==> src/rtl/alu_pkg.sv <==
// -----------------------------------------------------------------------------
// alu_pkg
// Shared types and helpers for the 8-bit add/sub ALU and its request driver.
//   port    : request bundle into the ALU (control_in = 1 selects subtract)
//   o_port  : registered ALU result ({flag_out, result_out})
//   IDLE/ISSUE/WAIT/RESP : driver FSM state encodings
//   alu_expected(sub, a, b) : reference 9-bit {flag, result} for one operation
// -----------------------------------------------------------------------------
package alu_pkg;

    typedef struct packed {
        logic       control_in;
        logic [7:0] a_in;
        logic [7:0] b_in;
    } port;

    typedef struct packed {
        logic       flag_out;
        logic [7:0] result_out;
    } o_port;

    localparam logic [1:0] IDLE  = 2'd0;
    localparam logic [1:0] ISSUE = 2'd1;
    localparam logic [1:0] WAIT  = 2'd2;
    localparam logic [1:0] RESP  = 2'd3;

    // Add: bit 8 is the carry-out. Sub: the 9-bit wrap sets bit 8 exactly
    // when a < b, which is the ALU's borrow flag.
    function automatic logic [8:0] alu_expected(input logic       sub,
                                                input logic [7:0] a,
                                                input logic [7:0] b);
        logic [8:0] ext_a;
        logic [8:0] ext_b;
        ext_a = {1'b0, a};
        ext_b = {1'b0, b};
        return sub ? (ext_a - ext_b) : (ext_a + ext_b);
    endfunction

endpackage

==> src/rtl/alu_req_driver_sat_counter.sv <==
// -----------------------------------------------------------------------------
// sat_counter
// Up-counter that sticks at its all-ones value instead of wrapping.
//   clock : rising-edge clock
//   clr   : synchronous clear, takes priority over inc
//   inc   : count one event this cycle
//   count : current value, W bits
// -----------------------------------------------------------------------------
module sat_counter #(
    parameter int W = 16
) (
    input  logic         clock,
    input  logic         clr,
    input  logic         inc,
    output logic [W-1:0] count
);

    always_ff @(posedge clock) begin
        if (clr) begin
            count <= '0;
        end else if (inc && (count != '1)) begin
            count <= count + 1'b1;
        end
    end

endmodule

==> src/rtl/alu_req_driver.sv <==
// -----------------------------------------------------------------------------
// alu_req_driver
// Takes add/sub commands on a valid/ready interface, drives them to the
// registered ALU, captures the result after ALU_LATENCY cycles, checks it
// against a locally computed reference and returns it on a valid/ready
// response interface. Keeps saturating counts of responses and mismatches.
//   clock, reset            : rising-edge clock, synchronous active-high reset
//   cmd_valid/cmd_ready     : command handshake; cmd_sub/cmd_a/cmd_b operands
//   alu_req                 : registered request to the ALU
//   alu_rsp                 : registered result from the ALU
//   rsp_valid/rsp_ready     : response handshake
//   rsp_result/rsp_flag     : captured ALU result
//   rsp_mismatch            : captured result differs from the reference
//   op_count/err_count      : saturating response / mismatch counters
//   busy                    : FSM is not idle
// -----------------------------------------------------------------------------
module alu_req_driver
    import alu_pkg::*;
#(
    parameter int ALU_LATENCY = 1,
    parameter int CNT_W       = 16,
    parameter int CHECK_EN    = 1
) (
    input  logic             clock,
    input  logic             reset,
    input  logic             cmd_valid,
    output logic             cmd_ready,
    input  logic             cmd_sub,
    input  logic [7:0]       cmd_a,
    input  logic [7:0]       cmd_b,
    output port              alu_req,
    input  o_port            alu_rsp,
    output logic             rsp_valid,
    input  logic             rsp_ready,
    output logic [7:0]       rsp_result,
    output logic             rsp_flag,
    output logic             rsp_mismatch,
    output logic [CNT_W-1:0] op_count,
    output logic [CNT_W-1:0] err_count,
    output logic             busy
);

    localparam int WAIT_W = (ALU_LATENCY > 1) ? $clog2(ALU_LATENCY) : 1;

    logic [1:0]        state;
    logic [WAIT_W-1:0] wait_cnt;
    logic [8:0]        expected;
    logic              cmd_fire;
    logic              rsp_fire;
    logic              check_on;

    assign cmd_ready = (state == IDLE);
    assign busy      = (state != IDLE);
    assign cmd_fire  = cmd_valid && cmd_ready;
    assign rsp_fire  = rsp_valid && rsp_ready;
    assign check_on  = (CHECK_EN != 0);

    always_ff @(posedge clock) begin
        if (reset) begin
            state        <= IDLE;
            alu_req      <= '0;
            expected     <= '0;
            wait_cnt     <= '0;
            rsp_valid    <= 1'b0;
            rsp_result   <= '0;
            rsp_flag     <= 1'b0;
            rsp_mismatch <= 1'b0;
        end else begin
            case (state)
                IDLE: begin
                    // alu_req is only written here, so operands stay stable
                    // for the whole operation.
                    if (cmd_fire) begin
                        alu_req  <= '{control_in: cmd_sub, a_in: cmd_a, b_in: cmd_b};
                        expected <= alu_expected(cmd_sub, cmd_a, cmd_b);
                        state    <= ISSUE;
                    end
                end
                ISSUE: begin
                    wait_cnt <= WAIT_W'(ALU_LATENCY - 1);
                    state    <= WAIT;
                end
                WAIT: begin
                    if (wait_cnt == '0) begin
                        rsp_result   <= alu_rsp.result_out;
                        rsp_flag     <= alu_rsp.flag_out;
                        rsp_mismatch <= check_on &&
                                        ({alu_rsp.flag_out, alu_rsp.result_out} != expected);
                        rsp_valid    <= 1'b1;
                        state        <= RESP;
                    end else begin
                        wait_cnt <= wait_cnt - 1'b1;
                    end
                end
                RESP: begin
                    if (rsp_ready) begin
                        rsp_valid <= 1'b0;
                        state     <= IDLE;
                    end
                end
                default: state <= IDLE;
            endcase
        end
    end

    // Counters clear on reset with priority, so a handshake coinciding with
    // reset is never counted.
    sat_counter #(.W(CNT_W)) u_op_cnt (
        .clock (clock),
        .clr   (reset),
        .inc   (rsp_fire),
        .count (op_count)
    );

    sat_counter #(.W(CNT_W)) u_err_cnt (
        .clock (clock),
        .clr   (reset),
        .inc   (rsp_fire && rsp_mismatch),
        .count (err_count)
    );

endmodule

==> config.mk <==
export PLATFORM = ihp-sg13g2
export DESIGN_NAME = alu_req_driver
export DESIGN_NICKNAME = d
export VERILOG_FILES = /design/src/rtl/alu_pkg.sv /design/src/rtl/alu_req_driver_sat_counter.sv /design/src/rtl/alu_req_driver.sv
export SDC_FILE = /design/constraint.sdc
export NUM_CORES = 1
export LEC_CHECK = 0
export ABC_CLOCK_PERIOD_IN_PS = 1500
export BUFFER_PORTS_ARGS = -buffer_cell sg13g2_buf_2
export CAP_MARGIN = 20
export CORE_UTILIZATION = 55
export DETAILED_ROUTE_END_ITERATION = 16
export PLACE_DENSITY = 0.82
export SLEW_MARGIN = 20
export SYNTH_ARGS = -nofsm -noshare
export SYNTH_HDL_FRONTEND = slang
export SYNTH_SLANG_ARGS = --single-unit
export TNS_END_PERCENT = 10
==> constraint.sdc <==
create_clock -name clock -period 1.5 [get_ports clock]
set_input_delay 0.075 -clock clock [delete_from_list [all_inputs] [get_ports clock]]
set_output_delay 0.075 -clock clock [all_outputs]
set_load 0.05 [all_outputs]
# Word level (Yosys, flattened, before mapping)
# Cells that the tools add are included.
# op_classes
n_reduce_logical,13
eq_ne,9
bitwise_logic,1
div,0
multipliers,0
magnitude_cmp,0
n_mux,10
shifts,0
add_sub_neg,5
# ops
operator,n
$add A16 B1 Y16 const B,2
$ne A16 B16 Y1 const B,2
$add A8 B8 Y9,1
$mux W9,1
$ne A9 B9 Y1,1
$sub A8 B8 Y9,1
$pmux W2 S4,1
$mux W2,3
$reduce_and A3 Y1,2
$reduce_bool A2 Y1,3
$logic_and A1 B1 Y1,5
$eq A2 B2 Y1 const B,2
$ne A2 B2 Y1 const B,2
$pmux W1 S2,2
$reduce_and A2 Y1,2
$mux W1,3
$eq A2 B1 Y1 const B,1
$logic_not A2 Y1,1
$ne A2 B1 Y1 const B,1
$not A1 Y1,1
$sub A1 B1 Y1 const B,1
# word_totals
word_cells,50
output_inout_bits,62
latchBits,0
memories,0
romBits,0
ram_bits,0
register_bits,72
inputBits,30

# Logic depth before layout (Yosys ltp)
# Gate-level depths: netlist of the first run.
# depth
word_depth,4
mapped_depth,10

# By module
# A second synthesis of the first run with hierarchy kept.
# hier_totals
cells_unflattened,476
area_unflattened_um2,7358.9
# modules_own_cells
module,cells_each,n_inst,area_each_um2
alu_req_driver,284,1,4216.4
sat_counter,96,2,1571.3

# Least setup slack after synthesis of the first run
# OpenSTA, ideal clock, no wires.
# synth_path
path_kind,flip-flop to flip-flop
startpoint,reg u_op_cnt.count[7]
endpoint,reg u_op_cnt.count[13]
t_required_ns,1.378
path_stages_with_launch,10
path_buffers,0
setup_time_ns,0.122
period_less_slack_ns,1.553
t_arrival_ns,1.430
setup_slack_ns,-0.053
cell_sequence,dfrbpq_1 nand4_1 nor3_1 a21oi_2 nor2b_1 nor2b_2 nor2b_2 nand4_1 xor2_1 nor2_1
# synth_via
elab_chain_cells,2
elab_cells_between_ends,3
# synth_rtl
item,line,rtl
"start, declared",alu_req_driver_sat_counter.sv:15,output logic [W-1:0] count
"start signal, assigned",alu_req_driver_sat_counter.sv:22,count <= count + 1'b1;
branches (longest 2 deep; another with $add A16 B1 Y16),-,
# Parallel ways; which one is timed is not known.
# A chain may end at the register's enable or synchronous reset.

# Worst setup path in the final report of the first run
# layout_path
startpoint,reg u_op_cnt.count[1]
endpoint,reg u_op_cnt.count[13]
# The elaborated chain is that of the path after synthesis.

==> results of run 1 <==
## registers in the layout (all words and copies together), names as in the netlist
signal           flops
alu_req             17
expected             9
u_err_cnt.count     16
rsp_mismatch         1
rsp_flag             1
state                2
rsp_result           8
rsp_valid            1
u_op_cnt.count      16
## worst max-delay path, cell delays in order (launching register included)
cell,delay (ns)
dfrbpq_1,0.21
nand3_1,0.08
nor2_1,0.08
a21oi_2,0.11
nor2b_2,0.17
nor2b_2,0.17
nor2b_2,0.17
nand4_1,0.15
xor2_1,0.14
nor2_1,0.06
## area by class of cell
cell class                 instances  area [um2]
tie                               71         515
clock inverter                     9        49.0
sequential                        71        3500
timing repair buffer             150        1490
fill                             552        3010
clock buffer                      23         435
multi-input combinational        330        3180
inverter                           7        38.1
## power by group through the flow
stage	Combinational [uW]	Clock, uW	Sequential, uW
floorplan	266	0	2790
global placement	476	0	2720
detailed placement	488	0	2720
CTS	530	1440	2690
global route	585	1540	2700
finish	536	1420	2690
## placed cells by master, fill, tap and decap left out, types with 2 or more instances in the layout
master	Yosys	routed
dfrbpq_1	71	60
nand2_1	89	89
tiehi	1	71
dfrbpq_2	0	11
xnor2_1	28	28
buf_8	2	16
nor2b_2	2	3
o21ai_1	9	9
xor2_1	28	28
and3_1	2	2
nand2b_1	8	8
nor2b_1	6	5
nand3_1	26	26
and2_1	4	4
nor3_1	9	8
buf_1	13	38
a21o_1	2	2
buf_4	1	2
or2_2	2	2
a21oi_2	2	2
nor3_2	1	2
nand4_1	8	8
buf_2	0	92
nor2_1	49	49
inv_1	7	16
a21oi_1	41	41
nor4_1	3	3
dlygate4sd3_1	0	24
a22oi_1	2	2
and4_1	3	3
## logic make-up after synthesis
| kind of cell | share of synthesized area, % |
|---|---|
| other | 0.105 |
| buffers and inverters | 3.48 |
| AND/OR/NAND/NOR | 26.0 |
| AO/OA/AOI/OAI | 7.90 |
| multiplexers | 0.263 |
| flip-flops | 50.5 |
| XOR/XNOR | 11.8 |
## timing repair
item / in CTS / in global routing
pin swaps: 0 / 11
hold buffers: 25 / 0
endpoints found under the hold margin: 26 / 0
resized for setup: 1 / 2
setup buffers: 0 / 4
setup endpoints to repair: 1 / 8
## routing by layer
layer   up-vias  GRT usage, %  share of wire, %
Metal1     1855             -                 -
Metal2     1522          26.0                59
Metal3      104          11.9                37
Metal4        2         0.450               3.7
Metal5        -             0             0.014
## stage by stage
step / power [uW] / hold slack, ns
final: 4650 / 0.0305
after global routing: 4820 / 0.0278
after CTS: 4670 / 0.0226
after detailed placement: 3210 / 0.267
after global placement: 3190 / 0.260
after floorplan: 3060 / 0.181
## worst max-delay path by stage
stage / start / endpoint / slack (ns) / depth (start not counted)
floorplan: rsp_valid$_SDFFE_PP0P_ / u_op_cnt.count[13]$_SDFFE_PP0P_ / 0.02 / 8
global placement: u_op_cnt.count[4]$_SDFFE_PP0P_ / u_op_cnt.count[13]$_SDFFE_PP0P_ / 0.06 / 9
detailed placement: cmd_b[1] / expected[8]$_SDFFE_PP0P_ / -0.02 / 11
CTS: u_op_cnt.count[1]$_SDFFE_PP0P_ / u_op_cnt.count[13]$_SDFFE_PP0P_ / 0.02 / 9
global route: u_op_cnt.count[1]$_SDFFE_PP0P_ / u_op_cnt.count[13]$_SDFFE_PP0P_ / -0.08 / 9
finish: u_op_cnt.count[1]$_SDFFE_PP0P_ / u_op_cnt.count[13]$_SDFFE_PP0P_ / 0.06 / 9
==> impl_metrics.toml, run 1 <==
[placed_design]
dpl_cell_area_um2 = 8280
dp_hpwl_um = 10600
numPortBuffers = 91
gp_congestion = 0.555
dpl.cell_count = 601
dp_slack_ns = -0.0250

[floorplanning]
coreArea_um2 = 12200
ios = 92
die_y_um = 147
nWellTaps = 0
fp-row-count = 29
die_area_um2 = 21600
die_w_um = 147
start_util_pct = 56.4

[drt]
totalWireLength_um = 14200
wl_metal2_um = 8450
drt_first_pass_iters = 4
vias = 3483
remaining_drc_errors = 0
antenna_left = 0
wl_metal4_um = 527
drt_iter0_drc = 210
dr_wl_metal3_um = 5220
via_per_inst = 5.27
wire_per_inst_um = 21.5

[grt]
grt_pass1_vias = 3436
grt.overflow.total = 0
antenna_found_initial = 0
grt_usage_pct = 9.13
grt_pass1_wl_um = 22400
grt_max_degree = 17

[sta]
hold_violations = 0
min_period_ns = 1.44
period_share_pct = 96.3
skew_ns = 0.00642
setup-tns-final_ns = 0
setup_viol = 0
worst_slew_margin_rel_pct = 90.0
rsz0062_at_grt = "true"
timing.final.ws_setup_ns = 0.0559
drv_slew = 0
tightest_slew_ns = 0.250
clock.fmax_mhz = 692
drv_fanout = 1

[synth]
yosys-top-cells-count = "89 x nand2_1, 71 x dfrbpq_1, 49 x nor2_1"
synthCells = 426
synth_top_area_share_pct = 50.5
ys.flop_type = "dfrbpq_1"
yosysTopAreaCell = "dfrbpq_1"
yosys_register_bits = 71
ys_top_cells_by_area = "dfrbpq_1 50%, nand2_1 9.4%, xnor2_1 5.9%"
avgSynthCellArea_um2 = 16.2
yosys_warnings = 1
synth_cell_types = 34
synth.most_common_cell = "nand2_1"
synth_area_um2 = 6890
yosysSeqAreaShare_pct = 50.5

[power_and_ir_drop]
pwr-share-clk_pct = 30.5
power_leakage_uw = 0.244
p_switching_uw = 912
swShare_pct = 19.6
power_frac_seq_pct = 58.0
p_per_area_nw_per_um2 = 505
combPwrFrac_pct = 11.5
intPower_uw = 3740
ir_worst_vdd_uv = 6630

[flow_run]
maxCapViolCount = 0

[layout]
final_nets = 678
fin_area_um2 = 9200
final-instance-count-excl-fill = 661
syn2layout_area_growth_pct = 33.5
utilization_pct = 75.4
antenna_cells = 0
final_layout_size_suffix_gt1_share_pct = 20.0

[setup_path]
start_kind = "register"
crit_type = "register to register"
end_kind = "register"
cp_data_arrival_time_ns = 1.66
crit_fanout = 4
r2r_cells = 9
timing.rr.end = "u_op_cnt.count[13]$_SDFFE_PP0P_"
rr_startpoint = "u_op_cnt.count[1]$_SDFFE_PP0P_"
required_ns = 1.71
r2r_slack_ns = 0.06

[clock_network]
cts_tree = "done"
insertion_delay_ns = 0.34
clk_path_buf_depth = 2
cts.sinks = 71
cts_buffers = 17
clockRootBuffer = "buf_4"
clk_pin_slew_ns = 0.03
h-tree-depth = 4

[min_path]
hold_path_class = "input pin to register"
hold_end = "state[0]$_SDFFE_PP0P_"
hold_start = "rsp_ready"
hold_path_depth = 4

[run_status]
status = "finished, violations left"
violations = "fanout limit"
Power figures use the tool's default switching activity.
==> inputs of run 2 (changes only) <==
--- a/config.mk
+++ b/config.mk
@@ -5,12 +5,13 @@
 export SDC_FILE = /design/constraint.sdc
 export NUM_CORES = 1
 export LEC_CHECK = 0
-export ABC_CLOCK_PERIOD_IN_PS = 1500
+export ABC_CLOCK_PERIOD_IN_PS = 1700
 export BUFFER_PORTS_ARGS = -buffer_cell sg13g2_buf_2
 export CAP_MARGIN = 20
-export CORE_UTILIZATION = 55
+export CORE_UTILIZATION = 59
 export DETAILED_ROUTE_END_ITERATION = 16
-export PLACE_DENSITY = 0.82
+export MAX_ROUTING_LAYER = Metal4
+export PLACE_DENSITY = 0.87
 export SLEW_MARGIN = 20
 export SYNTH_ARGS = -nofsm -noshare
 export SYNTH_HDL_FRONTEND = slang
==> constraint.sdc (replaced) <==
create_clock -name clock -period 1.7 [get_ports clock]
set_input_delay 0.085 -clock clock [delete_from_list [all_inputs] [get_ports clock]]
set_output_delay 0.085 -clock clock [all_outputs]
set_load 0.05 [all_outputs]
==> run 2 against run 1 <==
  * The run still ends with fanout limit unresolved
  * Flip-flop and latch count is the same
  * Final cell count fell by 2.4%
  * Critical path depth is 3 higher
  * Largest cell class unchanged
  * Clock skew down 0.0025 ns
  * Highest routed layer is now Metal4
  * Cell area shrank 1.6%
  * Die area decreased by 5.2%
  * Combinational power decreased by 13%
  * Total power fell by 13%
==> impl_metrics.toml, run 2 (synthesized netlist as in run 1, its figures left out) <==
[run_status]
status = "finished, violations left"
violations = "fanout limit"

[grt]
grtUsagemetal2_pct = 26.6
antenna_found_initial = 0
gr-usage-metal3_pct = 12.8
top_usage_layer = "Metal2"
grt_usage_pct = 13.2
use_metal4_pct = 0.342
grt_pass1_wl_um = 21900
grt.overflow.total = 0
grt_max_degree = 17
grt_pass1_vias = 3394

[setup_path]
timing.rr.end = "u_op_cnt.count[13]$_SDFFE_PP0P_"
r2r_slack_ns = 0.13
r2r_cells = 9
cp_data_arrival_time_ns = 1.85
crit_fanout = 7
required_ns = 1.91
rr_startpoint = "u_op_cnt.count[6]$_SDFFE_PP0P_"
end_kind = "register"
crit_type = "input pin to register"
start_kind = "input pin"

[floorplanning]
die_area_um2 = 20500
nWellTaps = 0
die_w_um = 143
fp-row-count = 28
start_util_pct = 60.5
ios = 92
die_y_um = 143
coreArea_um2 = 11400

[layout]
antenna_cells = 0
utilization_pct = 79.5
fill_cells = 477
reg.largest.list = "alu_req x17, u_err_cnt.count x16, u_op_cnt.count x16"
largest_register = "alu_req"
mostFrequentLayoutCell = "buf_2"
syn2layout_area_growth_pct = 31.3
largest_reg_flops = 17
final_layout_size_suffix_gt1_share_pct = 18.3
fin_area_um2 = 9050
final_nets = 668
final_cell_mix = "91 x buf_2, 89 x nand2_1, 71 x dfrbpq_1, 71 x tiehi, 49 x nor2_1"

[power_and_ir_drop]
ir_worst_vdd_uv = 9320
power_leakage_uw = 0.201
power_uw = 4030
p_per_area_nw_per_um2 = 445

[drt]
drt_first_pass_iters = 4
drt_iter0_drc = 208
antenna_left = 0
wire_per_inst_um = 21.8
totalWireLength_um = 14100
vias = 3483
remaining_drc_errors = 0
via_per_inst = 5.40

[placed_design]
dp_slack_ns = 0.120
gp_congestion = 0.707
dpl_cell_area_um2 = 8190
dp_hpwl_um = 10500
numPortBuffers = 91

[sta]
period_share_pct = 96.5
tightest_slew_ns = 0.413
rsz0062_at_grt = "true"
clock.fmax_mhz = 610
setup_viol = 0
hold_violations = 0
worst_slew_margin_rel_pct = 83.5
timing.final.ws_setup_ns = 0.0599
min_period_ns = 1.64
drv_slew = 0
drv_fanout = 1
hold_slack_ns = 0.0553
skew_ns = 0.00393

[clock_network]
cts_tree = "done"
h-tree-depth = 4
insertion_delay_ns = 0.33
clockRootBuffer = "buf_4"
cts_buffers = 17
cts.sinks = 71
clk_pin_slew_ns = 0.03
clk_path_buf_depth = 2

[min_path]
hold_path_depth = 3
hold_end = "alu_req[7]$_SDFFE_PP0P_"
hold_path_class = "input pin to register"
hold_start = "reset"

[flow_run]
maxCapViolCount = 0
-- run 2: changes by cell type in the layout (fill, tap and decap cells not counted), sizes merged --
cell / change
dlygate4sd2: -1
dlygate4sd3: +1
buf: -16
-- run 2: worst max path at each step --
stage	slack [ns]	to	depth (start not counted)	startpoint
floorplan	0.15	u_op_cnt.count[13]$_SDFFE_PP0P_	9	u_op_cnt.count[7]$_SDFFE_PP0P_
detailed placement	0.12	expected[8]$_SDFFE_PP0P_	11	cmd_b[0]
CTS	0.09	u_op_cnt.count[13]$_SDFFE_PP0P_	9	u_op_cnt.count[6]$_SDFFE_PP0P_
global placement	0.17	expected[8]$_SDFFE_PP0P_	11	cmd_b[0]
finish	0.06	expected[8]$_SDFFE_PP0P_	12	cmd_b[0]
global route	-0.05	expected[8]$_SDFFE_PP0P_	12	cmd_b[0]
-- run 2: per-layer routing --
metal	vias up	wire, um
Metal1	1821	-
Metal3	133	5320
Metal2	1529	8080
Metal5	-	0
Metal4	0	659
-- run 2: area by class of cell --
type / instances / area (um2) / area share (%)
clock inverters: 9 / 49.0 / 0.541
multi-input cells: 330 / 3170 / 35.0
tie cells: 71 / 515 / 5.69
flip-flops and latches: 71 / 3480 / 38.4
clock buffers: 17 / 392 / 4.33
inverters: 7 / 38.1 / 0.421
repair buffers: 140 / 1410 / 15.6
-- run 2: power breakdown --
group | switching [uW] | internal, uW
clock | 454 | 724
combinational | 289 | 179
sequential | 28.8 | 2350
total | 772 | 3250
-- run 2: repair_timing --
action	4_1_cts	5_1_grt
setup buffers	0	1
endpoints found under the setup margin	0	4
gates resized for setup	0	1
hold endpoints to repair	25	0
hold buffers	25	0
-- run 2: through the flow --
stage / std cells / TNS, ns
floorplan: 496 / 0
global placement: 593 / 0
detailed placement: 593 / 0
CTS: 644 / 0
global route: 645 / -0.0888
finish: 645 / 0
-- run 2: critical path, cell delays in order --
cell and delay [ns]:
dlygate4sd3_1 0.36, buf_2 0.10, buf_1 0.14, nor2_1 0.08, a221oi_1 0.24, or2_2 0.17
nand3_1 0.10, a21oi_1 0.11, nor3_2 0.06, o21ai_1 0.15, mux2_1 0.19, nand2b_1 0.07
==> inputs of run 3 (changes only) <==
--- a/config.mk
+++ b/config.mk
@@ -5,10 +5,11 @@
 export SDC_FILE = /design/constraint.sdc
 export NUM_CORES = 1
 export LEC_CHECK = 0
+export ABC_AREA = 1
 export ABC_CLOCK_PERIOD_IN_PS = 1700
 export BUFFER_PORTS_ARGS = -buffer_cell sg13g2_buf_2
 export CAP_MARGIN = 20
-export CORE_UTILIZATION = 59
+export CORE_UTILIZATION = 58
 export DETAILED_ROUTE_END_ITERATION = 16
 export MAX_ROUTING_LAYER = Metal4
 export PLACE_DENSITY = 0.87
==> run 3 against run 2 <==
  * The run ends with fanout limit, setup timing unresolved
  * Critical endpoint is now u_err_cnt.count[3]$_SDFFE_PP0P_
  * Flip-flop and latch count unchanged
  * Sequential share of layout area rose by 0.22 points
  * Synthesized cell count fell by 3.3%
  * Worst hold slack worse by 0.048 ns
  * Routed wire length rose by 7.7%
  * Highest routed layer unchanged
  * Final cell count up 3.3%
  * Critical path depth rose by 2
  * Die area is 3.4% lower
  * Utilization is 4.5 points higher
  * Setup slack worse by 0.26 ns
  * Global-route usage grew 0.46 points
==> impl_metrics.toml, run 3 <==
[floorplanning]
die_area_um2 = 19800
coreArea_um2 = 10700
die_y_um = 141
fp-row-count = 27
ios = 92
start_util_pct = 60.3
nWellTaps = 0
die_w_um = 141

[synth]
synthCells = 412
post_synth_and_or_nand_nor_area_fraction_pct = 20.6
synth-compound-area-share_pct = 12.3
synth_comb_area_leader = "simple AND/OR/NAND/NOR gates"
synth_xor_xnor_area_share_pct = 6.51
ys_top_cells_by_area = "dfrbpq_1 54%, a21oi_1 6.2%, o21ai_1 6.2%"
muxShareOfSynthArea_pct = 0
yosys_warnings = 1
yosys-top-cells-count = "71 x dfrbpq_1, 54 x inv_1, 44 x a21oi_1, 44 x o21ai_1, 38 x nor2_1"
synth_top_area_share_pct = 53.8
synth_area_um2 = 6470
yosysSeqAreaShare_pct = 53.8
synth_cell_types = 27
ys.flop_type = "dfrbpq_1"
yosys_register_bits = 71
yosysTopAreaCell = "dfrbpq_1"
synth.most_common_cell = "dfrbpq_1"
avgSynthCellArea_um2 = 15.7

[power_and_ir_drop]
power_leakage_uw = 0.175
p_per_area_nw_per_um2 = 466
ir_worst_vdd_uv = 17000

[clock_network]
cts_tree = "done"
h-tree-depth = 4
cts.sinks = 71
insertion_delay_ns = 0.34
cts_buffers = 17
clk_pin_slew_ns = 0.03
clk_path_buf_depth = 2
clockRootBuffer = "buf_4"

[grt]
antenna_found_initial = 0
grt.overflow.total = 0
grt_pass1_vias = 3360
grt_max_degree = 17
grt_usage_pct = 13.7
grt_pass1_wl_um = 21900

[layout]
reg.largest.list = "alu_req x17, u_err_cnt.count x16, u_op_cnt.count x16"
final_cell_mix = "97 x buf_2, 71 x tiehi, 67 x dfrbpq_1"
mostFrequentLayoutCell = "buf_2"
final_nets = 683
utilization_pct = 84.0
fill_cells = 383
seq_area_um2 = 3490
largest_reg_flops = 17
antenna_cells = 0
final-instance-count-excl-fill = 666
final_layout_size_suffix_gt1_share_pct = 23.0
largest_register = "alu_req"
syn2layout_area_growth_pct = 39.4
multi_input_area_um2 = 2630

[drt]
totalWireLength_um = 15100
dr_wl_metal3_um = 5340
drt_first_pass_iters = 4
remaining_drc_errors = 0
wl_metal2_um = 8850
antenna_left = 0
drt_iter0_drc = 282
wl_metal4_um = 958
wire_per_inst_um = 22.7
via_per_inst = 5.43
vias = 3616

[sta]
drv_fanout = 1
setup_viol = 16
hold_violations = 0
setup-tns-final_ns = -1.64
tightest_slew_ns = 0.302
clock.fmax_mhz = 527
rsz0062_at_grt = "true"
skew_ns = 0.00890
drv_slew = 0
min_period_ns = 1.90
timing.final.ws_setup_ns = -0.197
worst_slew_margin_rel_pct = 88.0
period_share_pct = 112

[placed_design]
gp_congestion = 0.695
numPortBuffers = 91
dpl.cell_count = 586
dp_hpwl_um = 10200

[setup_path]
rr_startpoint = "u_err_cnt.count[0]$_SDFFE_PP0P_"
crit_fanout = 7
timing.rr.end = "u_err_cnt.count[3]$_SDFFE_PP0P_"
r2r_slack_ns = -0.20
r2r_cells = 14
crit_type = "register to register"
end_kind = "register"
required_ns = 1.88
cp_data_arrival_time_ns = 2.08
start_kind = "register"

[run_status]
status = "finished, violations left"
violations = "fanout limit, setup timing"

[min_path]
hold_path_class = "input pin to register"
hold_path_depth = 3
hold_end = "alu_req[15]$_SDFFE_PP0P_"
hold_start = "cmd_a[7]"

[flow_run]
maxCapViolCount = 0
==> run 3: cell count changes in the layout (fill, tap and decap cells not counted), moves of 7 or more <==
cell,previous run,this run
nor3_2,1,9
nor3_1,9,26
o21ai_1,9,44
nand3_1,26,9
nor2_1,49,34
xnor2_1,28,21
buf_1,24,54
inv_1,16,63
nor2_2,0,7
nand2_1,89,30
xor2_1,28,8
==> run 3: layer usage <==
layer / share of wire (%) / track usage, % / vias up
Metal1: - / - / 1815
Metal2: 58 / 29.2 / 1631
Metal3: 35 / 12.3 / 170
Metal4: 6.3 / 0.0236 / 0
Metal5: 0 / - / -
==> run 3: kinds of logic (layout without fill, tap and decap cells) <==
| kind of cell | Yosys count | after routing |
|---|---|---|
| compound gates | 88 | 88 |
| xor+xnor | 29 | 29 |
| buf+inv | 71 | 255 |
| flops | 71 | 71 |
| other cells | 1 | 71 |
| simple gates | 152 | 152 |
==> run 3: repair_timing <==
action,in CTS,in global routing
setup buffers,8,18
endpoints found under the hold margin,22,0
gates resized for setup,0,19
hold buffers,22,0
pin swaps,2,4
endpoints found under the setup margin,6,20
==> run 3: how the worst max path moves through the flow <==
stage | cells past startpoint | slack [ns] | from | end
finish | 14 | -0.20 | u_err_cnt.count[0]$_SDFFE_PP0P_ | u_err_cnt.count[3]$_SDFFE_PP0P_
global route | 14 | -0.32 | u_err_cnt.count[1]$_SDFFE_PP0P_ | u_err_cnt.count[3]$_SDFFE_PP0P_
CTS | 15 | 0.002 | u_err_cnt.count[0]$_SDFFE_PP0P_ | u_err_cnt.count[5]$_SDFFE_PP0P_
detailed placement | 16 | -0.01 | u_err_cnt.count[2]$_SDFFE_PP0P_ | u_err_cnt.count[5]$_SDFFE_PP0P_
global placement | 16 | 0.04 | u_err_cnt.count[2]$_SDFFE_PP0P_ | u_err_cnt.count[6]$_SDFFE_PP0P_
floorplan | 16 | -0.05 | u_err_cnt.count[1]$_SDFFE_PP0P_ | u_err_cnt.count[5]$_SDFFE_PP0P_
==> run 3: where the power goes <==
part           switching (uW)  internal (uW)
Sequential               38.0           2380
Clock                     493            765
Combinational             341            187
Total                     872           3330
==> run 3: through the flow <==
| step | power, uW | cell area [um2] | worst slack (ns) | hold slack (ns) |
|---|---|---|---|---|
| 3_3_place_gp | 2900 | 7900 | 0.0391 | 0.262 |
| 5_1_grt | 4340 | 9020 | -0.324 | 0.00156 |
| 2_1_floorplan | 2760 | 6980 | -0.0549 | 0.185 |
| 4_1_cts | 4180 | 8800 | 0.00190 | 0.00231 |
| 3_5_place_dp | 2920 | 7900 | -0.0135 | 0.267 |
| 6_report | 4200 | 9020 | -0.197 | 0.00723 |
==> run 3: area by class of cell <==
cell class | instances | area share (%)
flip-flops and latches | 71 | 38.7
multi-input cells | 269 | 29.2
repair buffers | 167 | 17.6
tie cells | 71 | 5.72
clock buffers | 23 | 4.83
inverters | 56 | 3.46
clock inverters | 9 | 0.543
==> run 3: critical path: stages, from the launching register on <==
cell      delay (ns)
dfrbpq_2        0.18
nand3_1         0.13
nor2b_2         0.09
nand4_1         0.17
nor2b_2         0.09
nand3_1         0.10
nand2b_2        0.14
nor2b_2         0.06
and2_2          0.11
nand3_1         0.09
o21ai_1         0.13
buf_2           0.16
nor2b_2         0.06
buf_1           0.07
nor3_1          0.15
